[config.mk]
export PLATFORM = asap7
export DESIGN_NAME = fifo_rr_arbiter
export DESIGN_NICKNAME = d
export VERILOG_FILES = /design/src/rtl/fifo_rr_arbiter_pkg.sv /design/src/rtl/fifo.sv /design/src/rtl/fifo_rr_arbiter_rr_pick.sv /design/src/rtl/fifo_rr_arbiter.sv
export SDC_FILE = /design/constraint.sdc
export NUM_CORES = 1
export LEC_CHECK = 0
export BUFFER_PORTS_ARGS = -buffer_cell BUFx4_ASAP7_75t_R
export CAP_MARGIN = 5
export CORE_MARGIN = 3
export CORE_UTILIZATION = 50
export CORNER = BC
export DETAILED_ROUTE_END_ITERATION = 10
export PLACE_DENSITY = 0.79
export SLEW_MARGIN = 20
export SYNTH_ARGS = -nofsm -noshare
export SYNTH_HDL_FRONTEND = slang
export SYNTH_SLANG_ARGS = --single-unit
[constraint.sdc]
# times in ps, capacitances in fF
create_clock -name clock -period 215 [get_ports clock]
set_clock_uncertainty 20 [all_clocks]
set_input_delay 21.5 -clock clock [delete_from_list [all_inputs] [get_ports clock]]
set_output_delay 21.5 -clock clock [all_outputs]
set_load 0.5 [all_outputs]
[src/rtl/fifo_rr_arbiter_pkg.sv]
// Shared helpers for the round-robin FIFO arbiter: requester ID width and statistics counter width.
package fifo_rr_arbiter_pkg;

    localparam int unsigned STATS_CNT_W = 16;

    // Width of a requester ID; a single bit is kept even when only one ID exists.
    function automatic int unsigned id_w(input int unsigned n);
        return (n <= 2) ? 1 : $clog2(n);
    endfunction

endpackage

[src/rtl/fifo.sv]
// Generic synchronous FIFO with registered full/not_empty flags and a head-of-queue read port.
module fifo #(
    parameter int unsigned WIDTH = 32,
    parameter int unsigned DEPTH = 4
) (
    input  logic             clk_i,
    input  logic             rst_i,
    input  logic             push_i,
    input  logic [WIDTH-1:0] wdata_i,
    input  logic             pop_i,
    output logic [WIDTH-1:0] rdata_o,
    output logic             not_empty_o,
    output logic             full_o
);

    localparam int unsigned AW = (DEPTH <= 2) ? 1 : $clog2(DEPTH);
    localparam int unsigned CW = $clog2(DEPTH + 1);

    logic [WIDTH-1:0] mem [DEPTH];
    logic [AW-1:0]    wr_ptr_q, wr_ptr_d;
    logic [AW-1:0]    rd_ptr_q, rd_ptr_d;
    logic [CW-1:0]    cnt_q, cnt_d;
    logic             full_q, full_d;
    logic             not_empty_q, not_empty_d;
    logic             do_push, do_pop;

    // Flags come from registers, so a pop never frees space for a push in the same cycle.
    assign do_push = push_i & ~full_q;
    assign do_pop  = pop_i & not_empty_q;

    always_comb begin
        wr_ptr_d = wr_ptr_q;
        rd_ptr_d = rd_ptr_q;
        if (do_push) begin
            wr_ptr_d = (wr_ptr_q == AW'(DEPTH - 1)) ? '0 : wr_ptr_q + AW'(1);
        end
        if (do_pop) begin
            rd_ptr_d = (rd_ptr_q == AW'(DEPTH - 1)) ? '0 : rd_ptr_q + AW'(1);
        end
        cnt_d       = cnt_q + CW'(do_push) - CW'(do_pop);
        full_d      = (cnt_d == CW'(DEPTH));
        not_empty_d = (cnt_d != '0);
    end

    always_ff @(posedge clk_i or posedge rst_i) begin
        if (rst_i) begin
            wr_ptr_q    <= '0;
            rd_ptr_q    <= '0;
            cnt_q       <= '0;
            full_q      <= 1'b0;
            not_empty_q <= 1'b0;
        end else begin
            wr_ptr_q    <= wr_ptr_d;
            rd_ptr_q    <= rd_ptr_d;
            cnt_q       <= cnt_d;
            full_q      <= full_d;
            not_empty_q <= not_empty_d;
        end
    end

    // Storage needs no reset; validity is tracked by the count.
    always_ff @(posedge clk_i) begin
        if (do_push) begin
            mem[wr_ptr_q] <= wdata_i;
        end
    end

    assign rdata_o     = mem[rd_ptr_q];
    assign not_empty_o = not_empty_q;
    assign full_o      = full_q;

endmodule

[src/rtl/fifo_rr_arbiter_rr_pick.sv]
// Combinational round-robin picker: first asserted request at or after ptr_i, wrapping.
module rr_pick
    import fifo_rr_arbiter_pkg::*;
#(
    parameter int unsigned NUM_REQ = 4,
    parameter int unsigned ID_W    = id_w(NUM_REQ)
) (
    input  logic [NUM_REQ-1:0] req_i,
    input  logic [ID_W-1:0]    ptr_i,
    output logic               valid_c_o,
    output logic [ID_W-1:0]    winner_c_o
);

    logic [NUM_REQ-1:0] rot;
    logic [31:0]        sum;

    // Rotate so bit 0 is the requester currently holding priority.
    assign rot = NUM_REQ'({req_i, req_i} >> ptr_i);

    always_comb begin
        valid_c_o  = 1'b0;
        winner_c_o = '0;
        sum        = '0;
        for (int unsigned k = 0; k < NUM_REQ; k++) begin
            if (!valid_c_o && rot[k]) begin
                valid_c_o = 1'b1;
                sum       = 32'(ptr_i) + k;
                if (sum >= NUM_REQ) begin
                    sum = sum - NUM_REQ;
                end
                winner_c_o = ID_W'(sum);
            end
        end
    end

endmodule

[src/rtl/fifo_rr_arbiter.sv]
// Round-robin arbiter feeding one shared FIFO; each entry carries its requester ID.
// Optional per-requester grant counters are built when FIFO_RR_ARBITER_STATS_EN is defined.
module fifo_rr_arbiter
    import fifo_rr_arbiter_pkg::*;
#(
    parameter int unsigned NUM_REQ = 4,
    parameter int unsigned WIDTH   = 32,
    parameter int unsigned DEPTH   = 4,
    localparam int unsigned ID_W   = id_w(NUM_REQ)
) (
    input  logic                       clock,
    input  logic                       reset,
    input  logic [NUM_REQ-1:0]         req,
    input  logic [NUM_REQ*WIDTH-1:0]   req_data,
    output logic [NUM_REQ-1:0]         ack,
    input  logic                       pop,
    output logic                       not_empty,
    output logic [WIDTH-1:0]           rdata,
    output logic [ID_W-1:0]            rid,
    output logic                       full
`ifdef FIFO_RR_ARBITER_STATS_EN
    ,
    output logic [NUM_REQ*STATS_CNT_W-1:0] grant_cnt,
    input  logic                           stats_clr
`endif
);

    typedef struct packed {
        logic [ID_W-1:0]  id;
        logic [WIDTH-1:0] payload;
    } fifo_rr_entry_t;

    logic [ID_W-1:0] rr_ptr_q, rr_ptr_d;
    logic            pick_valid;
    logic [ID_W-1:0] pick_id;
    logic            grant;
    logic            fifo_full;
    fifo_rr_entry_t  wentry;
    fifo_rr_entry_t  rentry;

    rr_pick #(
        .NUM_REQ (NUM_REQ),
        .ID_W    (ID_W)
    ) u_pick (
        .req_i      (req),
        .ptr_i      (rr_ptr_q),
        .valid_c_o  (pick_valid),
        .winner_c_o (pick_id)
    );

    // Reset masks the grant so ack drops the moment reset rises.
    assign grant = pick_valid & ~fifo_full & ~reset;
    assign ack   = grant ? (NUM_REQ'(1) << pick_id) : '0;

    always_comb begin
        wentry.id      = pick_id;
        wentry.payload = '0;
        for (int unsigned i = 0; i < NUM_REQ; i++) begin
            if (pick_id == ID_W'(i)) begin
                wentry.payload = req_data[i*WIDTH +: WIDTH];
            end
        end
    end

    always_comb begin
        rr_ptr_d = rr_ptr_q;
        if (grant) begin
            rr_ptr_d = (pick_id == ID_W'(NUM_REQ - 1)) ? '0 : pick_id + ID_W'(1);
        end
    end

    always_ff @(posedge clock or posedge reset) begin
        if (reset) begin
            rr_ptr_q <= '0;
        end else begin
            rr_ptr_q <= rr_ptr_d;
        end
    end

    fifo #(
        .WIDTH (ID_W + WIDTH),
        .DEPTH (DEPTH)
    ) u_fifo (
        .clk_i       (clock),
        .rst_i       (reset),
        .push_i      (grant),
        .wdata_i     (wentry),
        .pop_i       (pop),
        .rdata_o     (rentry),
        .not_empty_o (not_empty),
        .full_o      (fifo_full)
    );

    assign full  = fifo_full;
    assign rdata = rentry.payload;
    assign rid   = rentry.id;

`ifdef FIFO_RR_ARBITER_STATS_EN
    logic [NUM_REQ-1:0][STATS_CNT_W-1:0] cnt_q, cnt_d;

    // Saturating grant counters; a clear takes precedence over a same-cycle grant.
    always_comb begin
        cnt_d = cnt_q;
        for (int unsigned i = 0; i < NUM_REQ; i++) begin
            if (stats_clr) begin
                cnt_d[i] = '0;
            end else if (ack[i] && (cnt_q[i] != {STATS_CNT_W{1'b1}})) begin
                cnt_d[i] = cnt_q[i] + STATS_CNT_W'(1);
            end
        end
    end

    always_ff @(posedge clock or posedge reset) begin
        if (reset) begin
            cnt_q <= '0;
        end else begin
            cnt_q <= cnt_d;
        end
    end

    assign grant_cnt = cnt_q;
`endif

endmodule

Word level (Yosys, flattened, before mapping):

Memories as Yosys holds them, arrays and structs flattened.
Cells that the tools add are included.

* memories: 1
* word-level logic and storage cells: 67
* memory bits (writable): 136
* output and inout port bits: 40
* register bits after elaboration: 11

* $add $sub $neg: 12
* eq/ne operators: 6
* shifts and indexed selects: 2
* reductions and logical operators: 8
* bitwise operators: 6
* multiplexer cells: 22
* $lt $le $gt $ge: 4

Memories
* u_fifo.mem: words 4, bits a word 34, rd ports 1, clocked after Yosys merged registers in 0, write ports 1, line fifo.sv:19 `logic [WIDTH-1:0] mem [DEPTH];`

Operators with widths (number)
* two-way mux 32 bit: 4
* two-way mux 2 bit: 11
* greater-or-equal comparator 3 bit, second input constant: 3
* == test 2 bit, second input constant: 4
* right shift 8 x 2 -> 4 bit: 1
* subtractor 2 x 1 -> 2 bit, second input constant: 4
* adder 2 x 1 -> 2 bit, second input constant: 3
* adder 2 x 2 -> 3 bit, second input constant: 2
* two-way mux 1 bit: 6
* AND 1 bit: 4
* two-way mux 4 bit: 1
* << shifter 1 x 2 -> 4 bit, first input constant: 1
* adder 2 x 1 -> 3 bit, second input constant: 1
* adder 3 x 1 -> 3 bit: 1
* == test 3 bit, second input constant: 1
* greater-or-equal comparator 2 x 3 -> 1 bit, second input constant: 1
* logical AND 1 bit: 3
* logical NOT 1 bit: 3
* nonzero test 3 bit: 1
* subtractor 3 x 1 -> 3 bit: 1
* == test 2 x 1 -> 1 bit, second input constant: 1
* logical NOT 2 bit: 1
* inverter 1 bit: 2

Logic depth before layout (Yosys ltp):

Gate-level depths: netlist of run 1.

* depth after elaboration: 17
* gate-level depth with buffers: 8
* depth with buffers taken out: 8

Modules after synthesis:

Synthesis of run 1 repeated with hierarchy kept, for this count alone.

* cell total of the unflattened synthesis: 1026
* area total of the unflattened synthesis: 121.349 um^2

Modules (own cells, without submodules)
* fifo: times used 1, cells each 745, sequential area each 43.069 um^2, area an instance 96.301 um^2
* fifo_rr_arbiter: times used 1, cells each 266, sequential area each 0.758 um^2, area an instance 23.649 um^2
* rr_pick: times used 1, cells each 15, sequential area each 0.000 um^2, area an instance 1.400 um^2

Worst setup path after synthesis of run 1:

OpenSTA, ideal clock, no wires.

* kind: input-to-reg
* from: input req[2]
* to: register u_fifo.full_q, in the netlist u_fifo.full_o
* setup time: 14.9 ps
* slack: -21.7 ps
* required time: 180.1 ps
* buffers on the path: 1
* cell stages on the path: 8
* arrival: 201.8 ps
* path through: OR4x1 -> AND3x2 -> BUFx2 -> AND2x2 -> FAx1 -> XNOR2x2 -> XNOR2x2 -> AND3x1

* cells in the longest elaborated chain, start to end: 17

Ends and longest elaborated chain
* start, declared: line fifo_rr_arbiter.sv:13 `input logic [NUM_REQ-1:0] req,`
* right shift 8 x 2 -> 4 bit *: line fifo_rr_arbiter_rr_pick.sv:18 `assign rot = NUM_REQ'({req_i, req_i} >> ptr_i);`
* two-way mux 1 bit: line fifo_rr_arbiter_rr_pick.sv:25 `if (!valid_c_o && rot[k]) begin`
* logical NOT 1 bit: line fifo_rr_arbiter_rr_pick.sv:25
* logical AND 1 bit: line fifo_rr_arbiter_rr_pick.sv:25
* two-way mux 1 bit: line fifo_rr_arbiter_rr_pick.sv:25
* logical NOT 1 bit: line fifo_rr_arbiter_rr_pick.sv:25
* logical AND 1 bit: line fifo_rr_arbiter_rr_pick.sv:25
* two-way mux 1 bit: line fifo_rr_arbiter_rr_pick.sv:25
* [2 not listed]
* two-way mux 1 bit *: line fifo_rr_arbiter_rr_pick.sv:25
* AND 1 bit * (2 in series): line fifo_rr_arbiter.sv:52 `assign grant = pick_valid & ~fifo_full & ~reset;`
* AND 1 bit *: line fifo.sv:28 `assign do_push = push_i & ~full_q;`
* adder 3 x 1 -> 3 bit *: line fifo.sv:40 `cnt_d = cnt_q + CW'(do_push) - CW'(do_pop);`
* subtractor 3 x 1 -> 3 bit *: line fifo.sv:40
* via u_fifo.cnt_d[2]: line fifo.sv:22 `logic [CW-1:0] cnt_q, cnt_d;`
* == test 3 bit *: line fifo.sv:41 `full_d = (cnt_d == CW'(DEPTH));`
* via u_fifo.full_d: line fifo.sv:23 `logic full_q, full_d;`
* end signal, assigned: line fifo.sv:56 `full_q <= full_d;`
* end, declared: line fifo.sv:23

The timed path passes the listed nets; every way through them passes the cells marked *.
A chain may end at the register's enable or synchronous reset.

Final worst setup path of run 1:

* from: register rr_ptr_q[1]
* to: output ack[3]

* cells in the longest elaborated chain, start to end: 14
* elaborated cells between the ends (all ways): 34
* classes of those cells: 7 x add/sub; 4 x order compare; 2 x shift; 13 x mux; 2 x bitwise; 6 x reduce/logical

Ends and longest elaborated chain
* start, declared: line fifo_rr_arbiter.sv:33 `logic [ID_W-1:0] rr_ptr_q, rr_ptr_d;`
* start signal, assigned: line fifo_rr_arbiter.sv:76 `rr_ptr_q <= rr_ptr_d;`
* right shift 8 x 2 -> 4 bit: line fifo_rr_arbiter_rr_pick.sv:18
* two-way mux 1 bit: line fifo_rr_arbiter_rr_pick.sv:25
* logical NOT 1 bit: line fifo_rr_arbiter_rr_pick.sv:25
* logical AND 1 bit: line fifo_rr_arbiter_rr_pick.sv:25
* two-way mux 1 bit: line fifo_rr_arbiter_rr_pick.sv:25
* logical NOT 1 bit: line fifo_rr_arbiter_rr_pick.sv:25
* logical AND 1 bit: line fifo_rr_arbiter_rr_pick.sv:25
* two-way mux 1 bit: line fifo_rr_arbiter_rr_pick.sv:25
* logical NOT 1 bit: line fifo_rr_arbiter_rr_pick.sv:25
* logical AND 1 bit: line fifo_rr_arbiter_rr_pick.sv:25
* two-way mux 1 bit: line fifo_rr_arbiter_rr_pick.sv:25
* AND 1 bit (2 in series): line fifo_rr_arbiter.sv:52
* two-way mux 4 bit *: line fifo_rr_arbiter.sv:53 `assign ack = grant ? (NUM_REQ'(1) << pick_id) : '0;`
* end, declared: line fifo_rr_arbiter.sv:15 `output logic [NUM_REQ-1:0] ack,`

Every way passes the cells marked *; elsewhere a longest branch is shown, timed or not.

==> flow_summary.toml, run 1 <==
[status]
status = "finished, violations left"
violations = "negative setup slack"

[critical_path]
crit_start = "rr_ptr_q[1]"
critPathMaxStageDelay_ps = 47
cp_data_arrival_time_ps = 229
crit_slowest_cell = "DFFASRHQNx1"
critPathRequiredTime_ps = 174
crit_chain = "BUFx3, AO21x2, OAI21x1, BUFx6f, BUFx6f, AND3x1, BUFx4f"
worstPathMaxFanout = 4
path_class = "reg2out"
cp_common_cell = "BUFx6f"
end_kind = "primary output"
crit_path_start_kind = "flip-flop"
r2r_start = "rr_ptr_q[1]"

[min_path]
worstHoldStart = "req_data[18]"
hp-class = "in2reg"

[global_routing]
grt_usage_pct = 8.92
overflow = 0
grt_pass1_vias = 10500
grt_max_degree = 41
grt_pass1_wl_um = 5900

[clock_network]
numCtsBuffers = 17
max-clock-path-buffers = 2
htreeDepth = 4
path_clk_slew_ps = 14
cts_tree = "built"
clock_latency_ps = 62
root_buffer = "BUFx4"
cts_sinks = 147

[yosys]
yosys_warnings = 1
synthArstFlopShare_pct = 7.48
ys_top_cells_by_area = "DFFHQNx1 (28%), AO31x2 (21%), AO211x2 (11%)"
postSynthAreaPerCell_um2 = 0.156
synth_seq_cells = 147
synth_top_area_share_pct = 28.1
syn_area_um2 = 141
seq_area_frac_synth_pct = 31.1
synth_cell_types = 28
synthFlopType = "DFFHQNx1"
synthCells = 902
synth_area_leader_cell = "DFFHQNx1"

[power_and_ir_drop]
p_switching_mw = 3.42
seq_power_share_pct = 27.0
power_density_nw_per_um2 = 47800
internal_power_mw = 5.79
swShare_pct = 37.1
power_frac_comb_pct = 60.5
pwr-share-clk_pct = 12.5
leakage_nw = 111
peakVddDrop_mv = 13.7

[finish]
fill_cells = 1065
register_area_um2 = 43.8
final_common_cell = "BUFx2"
area_growth_pct = 36.4
final-instance-count-excl-fill = 1465
insertedDiodeCount = 0
multiInputGateArea_um2 = 87.6
drive_gt1_share_pct = 66.0
nNetsFinal = 1466
most-common-layout-cells = "BUFx2 (182), BUFx4 (152), NOR2x1 (136), DFFHQNx1 (136), AO31x2 (128)"

[timing]
setup_ws_ps = -55.2
slew_headroom_pct = 72.8
tightest_slew_ps = 87.0
tns_ps = -4336
setup_violations = 171
slew_violations = 0
rsz0062_at_grt = "true"
period_share_pct = 126
timing.fmax_ghz = 3.70
finalCriticalPeriod_ps = 270
hold_violations = 0

[drt]
drt-wirelength-per-cell_um = 2.74
post-route-drc-count = 0
num_vias = 11000
vias_per_cell = 7.52
drt_pass1_iterations = 3
ant_nets = 0
drtIter0Drc = 174
wl_um = 4020

[floorplanning]
initial_core_util_pct = 51.2
row_count = 61
die_area_um2 = 520
core_area_um2 = 276
die_w_um = 22.8
fp.dieH_um = 22.8
ios = 175

[placement]
io_buffers = 174
finalWeightedCongestion = 0.546
dp_hpwl_um = 2680
place_ws_ps = -15.0
place_inst = 1221

[flow_run]
cap_violations = 0
cells by family (layout without fill, tap and decap cells):
group / after synthesis / in the layout / share of synthesized area, %
XOR/XNOR: 8 / 8 / 0.909
adder cells (fa/ha/maj): 1 / 1 / 0.145
buffers and inverters: 140 / 571 / 7.52
flip-flops: 147 / 147 / 31.1
AO/OA/AOI/OAI: 380 / 380 / 46.3
other: 1 / 11 / 0.0310
AND/OR/NAND/NOR: 225 / 225 / 14.0
cell type report:
class                   count  area share [%]
multi-input cells         614            45.5
repair buffers            490            25.3
flip-flops and latches    147            22.8
clock buffers              22            2.55
well taps                 122            1.85
inverters                  49            1.14
clock inverters            10           0.613
tie cells                  11           0.250
state kept, by name, indices dropped and copies added, names as in the netlist:
register,cells
u_fifo.not_empty_o,1
u_fifo.full_o,1
u_fifo.wr_ptr_q,2
u_fifo.cnt_q,3
u_fifo.mem,136
rr_ptr_q,2
u_fifo.rd_ptr_q,2
synth_stat cells (all sizes together), types with 2 or more instances:
library cell and instances:
AND2 2, AND3 11, AO21 44, AO211 64, AO31 128, BUF 91
DFFASRHQN 11, DFFHQN 136, INV 49, NAND2 40, NOR2 136, OA21 7
OA211 99, OAI21 36, OR2 33, XNOR2 8
through the flow:
step                      util [%]  hold slack, ps  power [mW]  instance area (µm²)
after floorplan                  -           -1.08        6.36                  142
after global placement        60.3            25.6        7.43                  166
after detailed placement      60.3            25.9        7.49                  166
after CTS                     69.4          0.0341        9.18                  191
after global routing          69.9           0.124        9.47                  193
final                         69.9            1.87        9.21                  193
worst max-delay path, delay by kind of cell (launching register included):
kind / cells / cell delay, ps
AND/OR/NAND/NOR: 1 / 20
flip-flops: 1 / 47
AO/OA/AOI/OAI: 2 / 35
buffers and inverters: 4 / 62
repair_timing:
item | 4_1_cts | 5_1_grt
gates resized for setup | 102 | 15
setup buffers | 21 | 5
endpoints found under the setup margin | 161 | 173
pin swaps | 70 | 36
gates cloned | 13 | 0
hold buffers | 166 | 16
endpoints found under the hold margin | 146 | 37
power by group through the flow:
stage	clock, mW	combinational (mW)	sequential, mW
finish	1.15	5.57	2.49
CTS	1.15	5.56	2.48
floorplan	0	3.91	2.45
global route	1.18	5.78	2.51
global placement	0	4.94	2.49
detailed placement	0	4.99	2.49
layer usage:
layer | up-vias | part of all wire (%) | wire [µm] | GRT usage [%]
M1 | 4108 | - | - | -
M7 | - | 0 | 0 | 0
M6 | 0 | 0 | 0 | 0
M2 | 6001 | 32 | 1300 | 17.1
M5 | 0 | 7.2 | 288 | 4.25
M4 | 176 | 11 | 434 | 3.26
M3 | 726 | 50 | 2000 | 18.8
path summary, 6_finish.rpt:
path / cells past startpoint / slack (ps) / endpoint
worst max-delay path: 7 / -55 / ack[3]
worst min-delay path: 4 / 2 / u_fifo.mem[0][18]
worst max register to register: 9 / -26 / u_fifo.mem[0][14]
worst min register to register: 2 / 27 / u_fifo.mem[1][3]
max in group asynchronous: 7 / 145 / u_fifo.rd_ptr_q[1]
min in group asynchronous: 7 / 12 / u_fifo.cnt_q[1]
(Power assumes the default switching activity.)
==> inputs of run 2 (changes only) <==
CELL_PAD_IN_SITES_DETAIL_PLACEMENT = 1   (was default)
CELL_PAD_IN_SITES_GLOBAL_PLACEMENT = 2   (was default)
CORE_UTILIZATION = 36   (was 50)
PLACE_DENSITY = 0.82   (was 0.79)
==> run 2 against run 1 <==
  * The flow still finishes with violations (negative setup slack)
  * Setup slack gained 1.5 ps
  * First-iteration DRC count fell by 9.8%
  * Global-route usage down 1.5 points
  * Fmax increased by 0.55%
  * Register-to-register slack lost 10 ps
  * Clock power about the same
  * Critical path type unchanged
  * Largest cell class unchanged
==> flow_summary.toml, run 2 (same netlist as run 1, synthesis figures left out) <==
[floorplanning]
die_w_um = 25.8
ios = 175
fp.dieH_um = 25.8
initial_core_util_pct = 36.7
core_area_um2 = 384
row_count = 72
die_area_um2 = 666

[finish]
insertedDiodeCount = 0
finish.utilization_pct = 49.7
multiInputGateArea_um2 = 87.0
fill_cells = 2326
regMostFlops = "u_fifo.mem"
register_area_um2 = 43.8
nNetsFinal = 1466
area_growth_pct = 35.3
top_regs = "u_fifo.mem (136), u_fifo.cnt_q (3)"
drive_gt1_share_pct = 65.1
most-common-layout-cells = "BUFx2 (190), BUFx4 (169), NOR2x1 (136), DFFHQNx1 (136), AO31x2 (128)"
final_common_cell = "BUFx2"
largest_register_ffs = 136

[min_path]
hp-class = "in2reg"
hold_path_end = "u_fifo.mem[1][25]"
worstHoldStart = "req_data[89]"
hold_depth = 4

[drt]
vias_per_cell = 7.29
drt_pass1_iterations = 4
drt-wirelength-per-cell_um = 2.85
drtIter0Drc = 157
num_vias = 10800
wl_um = 4240
post-route-drc-count = 0
ant_nets = 0

[placement]
dp_hpwl_um = 2940
finalWeightedCongestion = 0.550
io_buffers = 174

[critical_path]
r2r_slack_ps = -36
cp_data_arrival_time_ps = 227
worstPathMaxFanout = 12
critPathRequiredTime_ps = 174
r2r_start = "rr_ptr_q[1]"
end_kind = "primary output"
crit_path_start_kind = "flip-flop"
path_class = "reg2out"
reg2regPathDepth = 9
rr_endpoint = "u_fifo.mem[0][19]"

[clock_network]
max-clock-path-buffers = 2
numCtsBuffers = 17
clock_latency_ps = 63
htreeDepth = 4
root_buffer = "BUFx4"
cts_tree = "built"
path_clk_slew_ps = 13
cts_sinks = 147

[timing]
finalCriticalPeriod_ps = 269
hold_violations = 0
tightest_slew_ps = 88.9
slew_headroom_pct = 72.2
setup_ws_ps = -53.8
slew_violations = 0
period_share_pct = 125
tns_ps = -5342
timing.fmax_ghz = 3.72
rsz0062_at_grt = "true"
setup_violations = 168

[power_and_ir_drop]
peakVddDrop_mv = 10.6
power_density_nw_per_um2 = 47100
leakage_nw = 109
power.total_mw = 8.99

[status]
violations = "negative setup slack"
status = "finished, violations left"

[global_routing]
overflow = 0
grt_pass1_vias = 10600
grt_usage_pct = 7.41
grt_max_degree = 43
grt_pass1_wl_um = 6180

[flow_run]
cap_violations = 0
==> run 2: how the worst max path moves through the flow <==
stage                        from       endpoint  depth (start not counted)  slack [ps]
2_1_floorplan              req[1]  u_fifo.full_o                          8         -13
3_3_place_gp               req[3]  u_fifo.full_o                          8         -18
3_5_place_dp               req[3]  u_fifo.full_o                          8         -20
4_1_cts               rr_ptr_q[1]         ack[1]                          7         -56
5_1_grt        u_fifo.rd_ptr_q[0]      rdata[11]                          5         -67
6_report       u_fifo.rd_ptr_q[0]      rdata[19]                          6         -54
==> run 2: repair_timing <==
action	4_1_cts	5_1_grt
pin swaps	40	15
cloned	6	1
endpoints found under the hold margin	144	10
setup endpoints to repair	168	170
hold buffers	182	6
setup buffers	14	3
resized for setup	42	15
==> run 2: per-stage QoR <==
| step | area [µm²] | setup WS, ps | std cells | hold WS, ps |
|---|---|---|---|---|
| 6_report | 191 | -53.8 | 1485 | 2.74 |
| 5_1_grt | 191 | -67.5 | 1485 | 0.0735 |
| 4_1_cts | 190 | -55.9 | 1475 | 0.0222 |
| 3_5_place_dp | 167 | -19.7 | 1243 | 25.8 |
| 3_3_place_gp | 167 | -18.2 | 1243 | 25.7 |
| 2_1_floorplan | 142 | -13.3 | 912 | -1.08 |
==> run 2: worst max-delay path: stages (launching register included) <==
cell and delay [ps]:
DFFASRHQNx1 48, BUFx6f 21, BUFx6f 18, NAND2x1 8, OA211x2 26, AO21x1 16
BUFx4 19
==> run 2: layer usage <==
layer | vias to the layer above | share of wire (%) | routed length, µm | GRT usage [%]
M1 | 4106 | - | - | -
M2 | 6048 | 36 | 1540 | 14.7
M3 | 493 | 49 | 2070 | 15.3
M4 | 171 | 8.4 | 355 | 2.62
M5 | 4 | 6.6 | 280 | 3.38
M6 | 0 | 0 | 0 | 0
M7 | - | 0 | 0 | 0
==> run 2: layout make-up <==
| class | instances | share of cell area [%] |
|---|---|---|
| clock buffer | 25 | 2.73 |
| sequential | 147 | 23.0 |
| tap | 144 | 2.20 |
| multi-input combinational | 614 | 45.6 |
| tie | 11 | 0.252 |
| timing repair buffer | 490 | 24.9 |
| inverter | 49 | 1.15 |
| clock inverter | 5 | 0.214 |
==> run 2: power breakdown <==
| group | total, mW | internal [mW] | switching, mW |
|---|---|---|---|
| Combinational | 5.40 | 2.97 | 2.43 |
| Clock | 1.12 | 0.691 | 0.425 |
| Sequential | 2.47 | 2.03 | 0.440 |
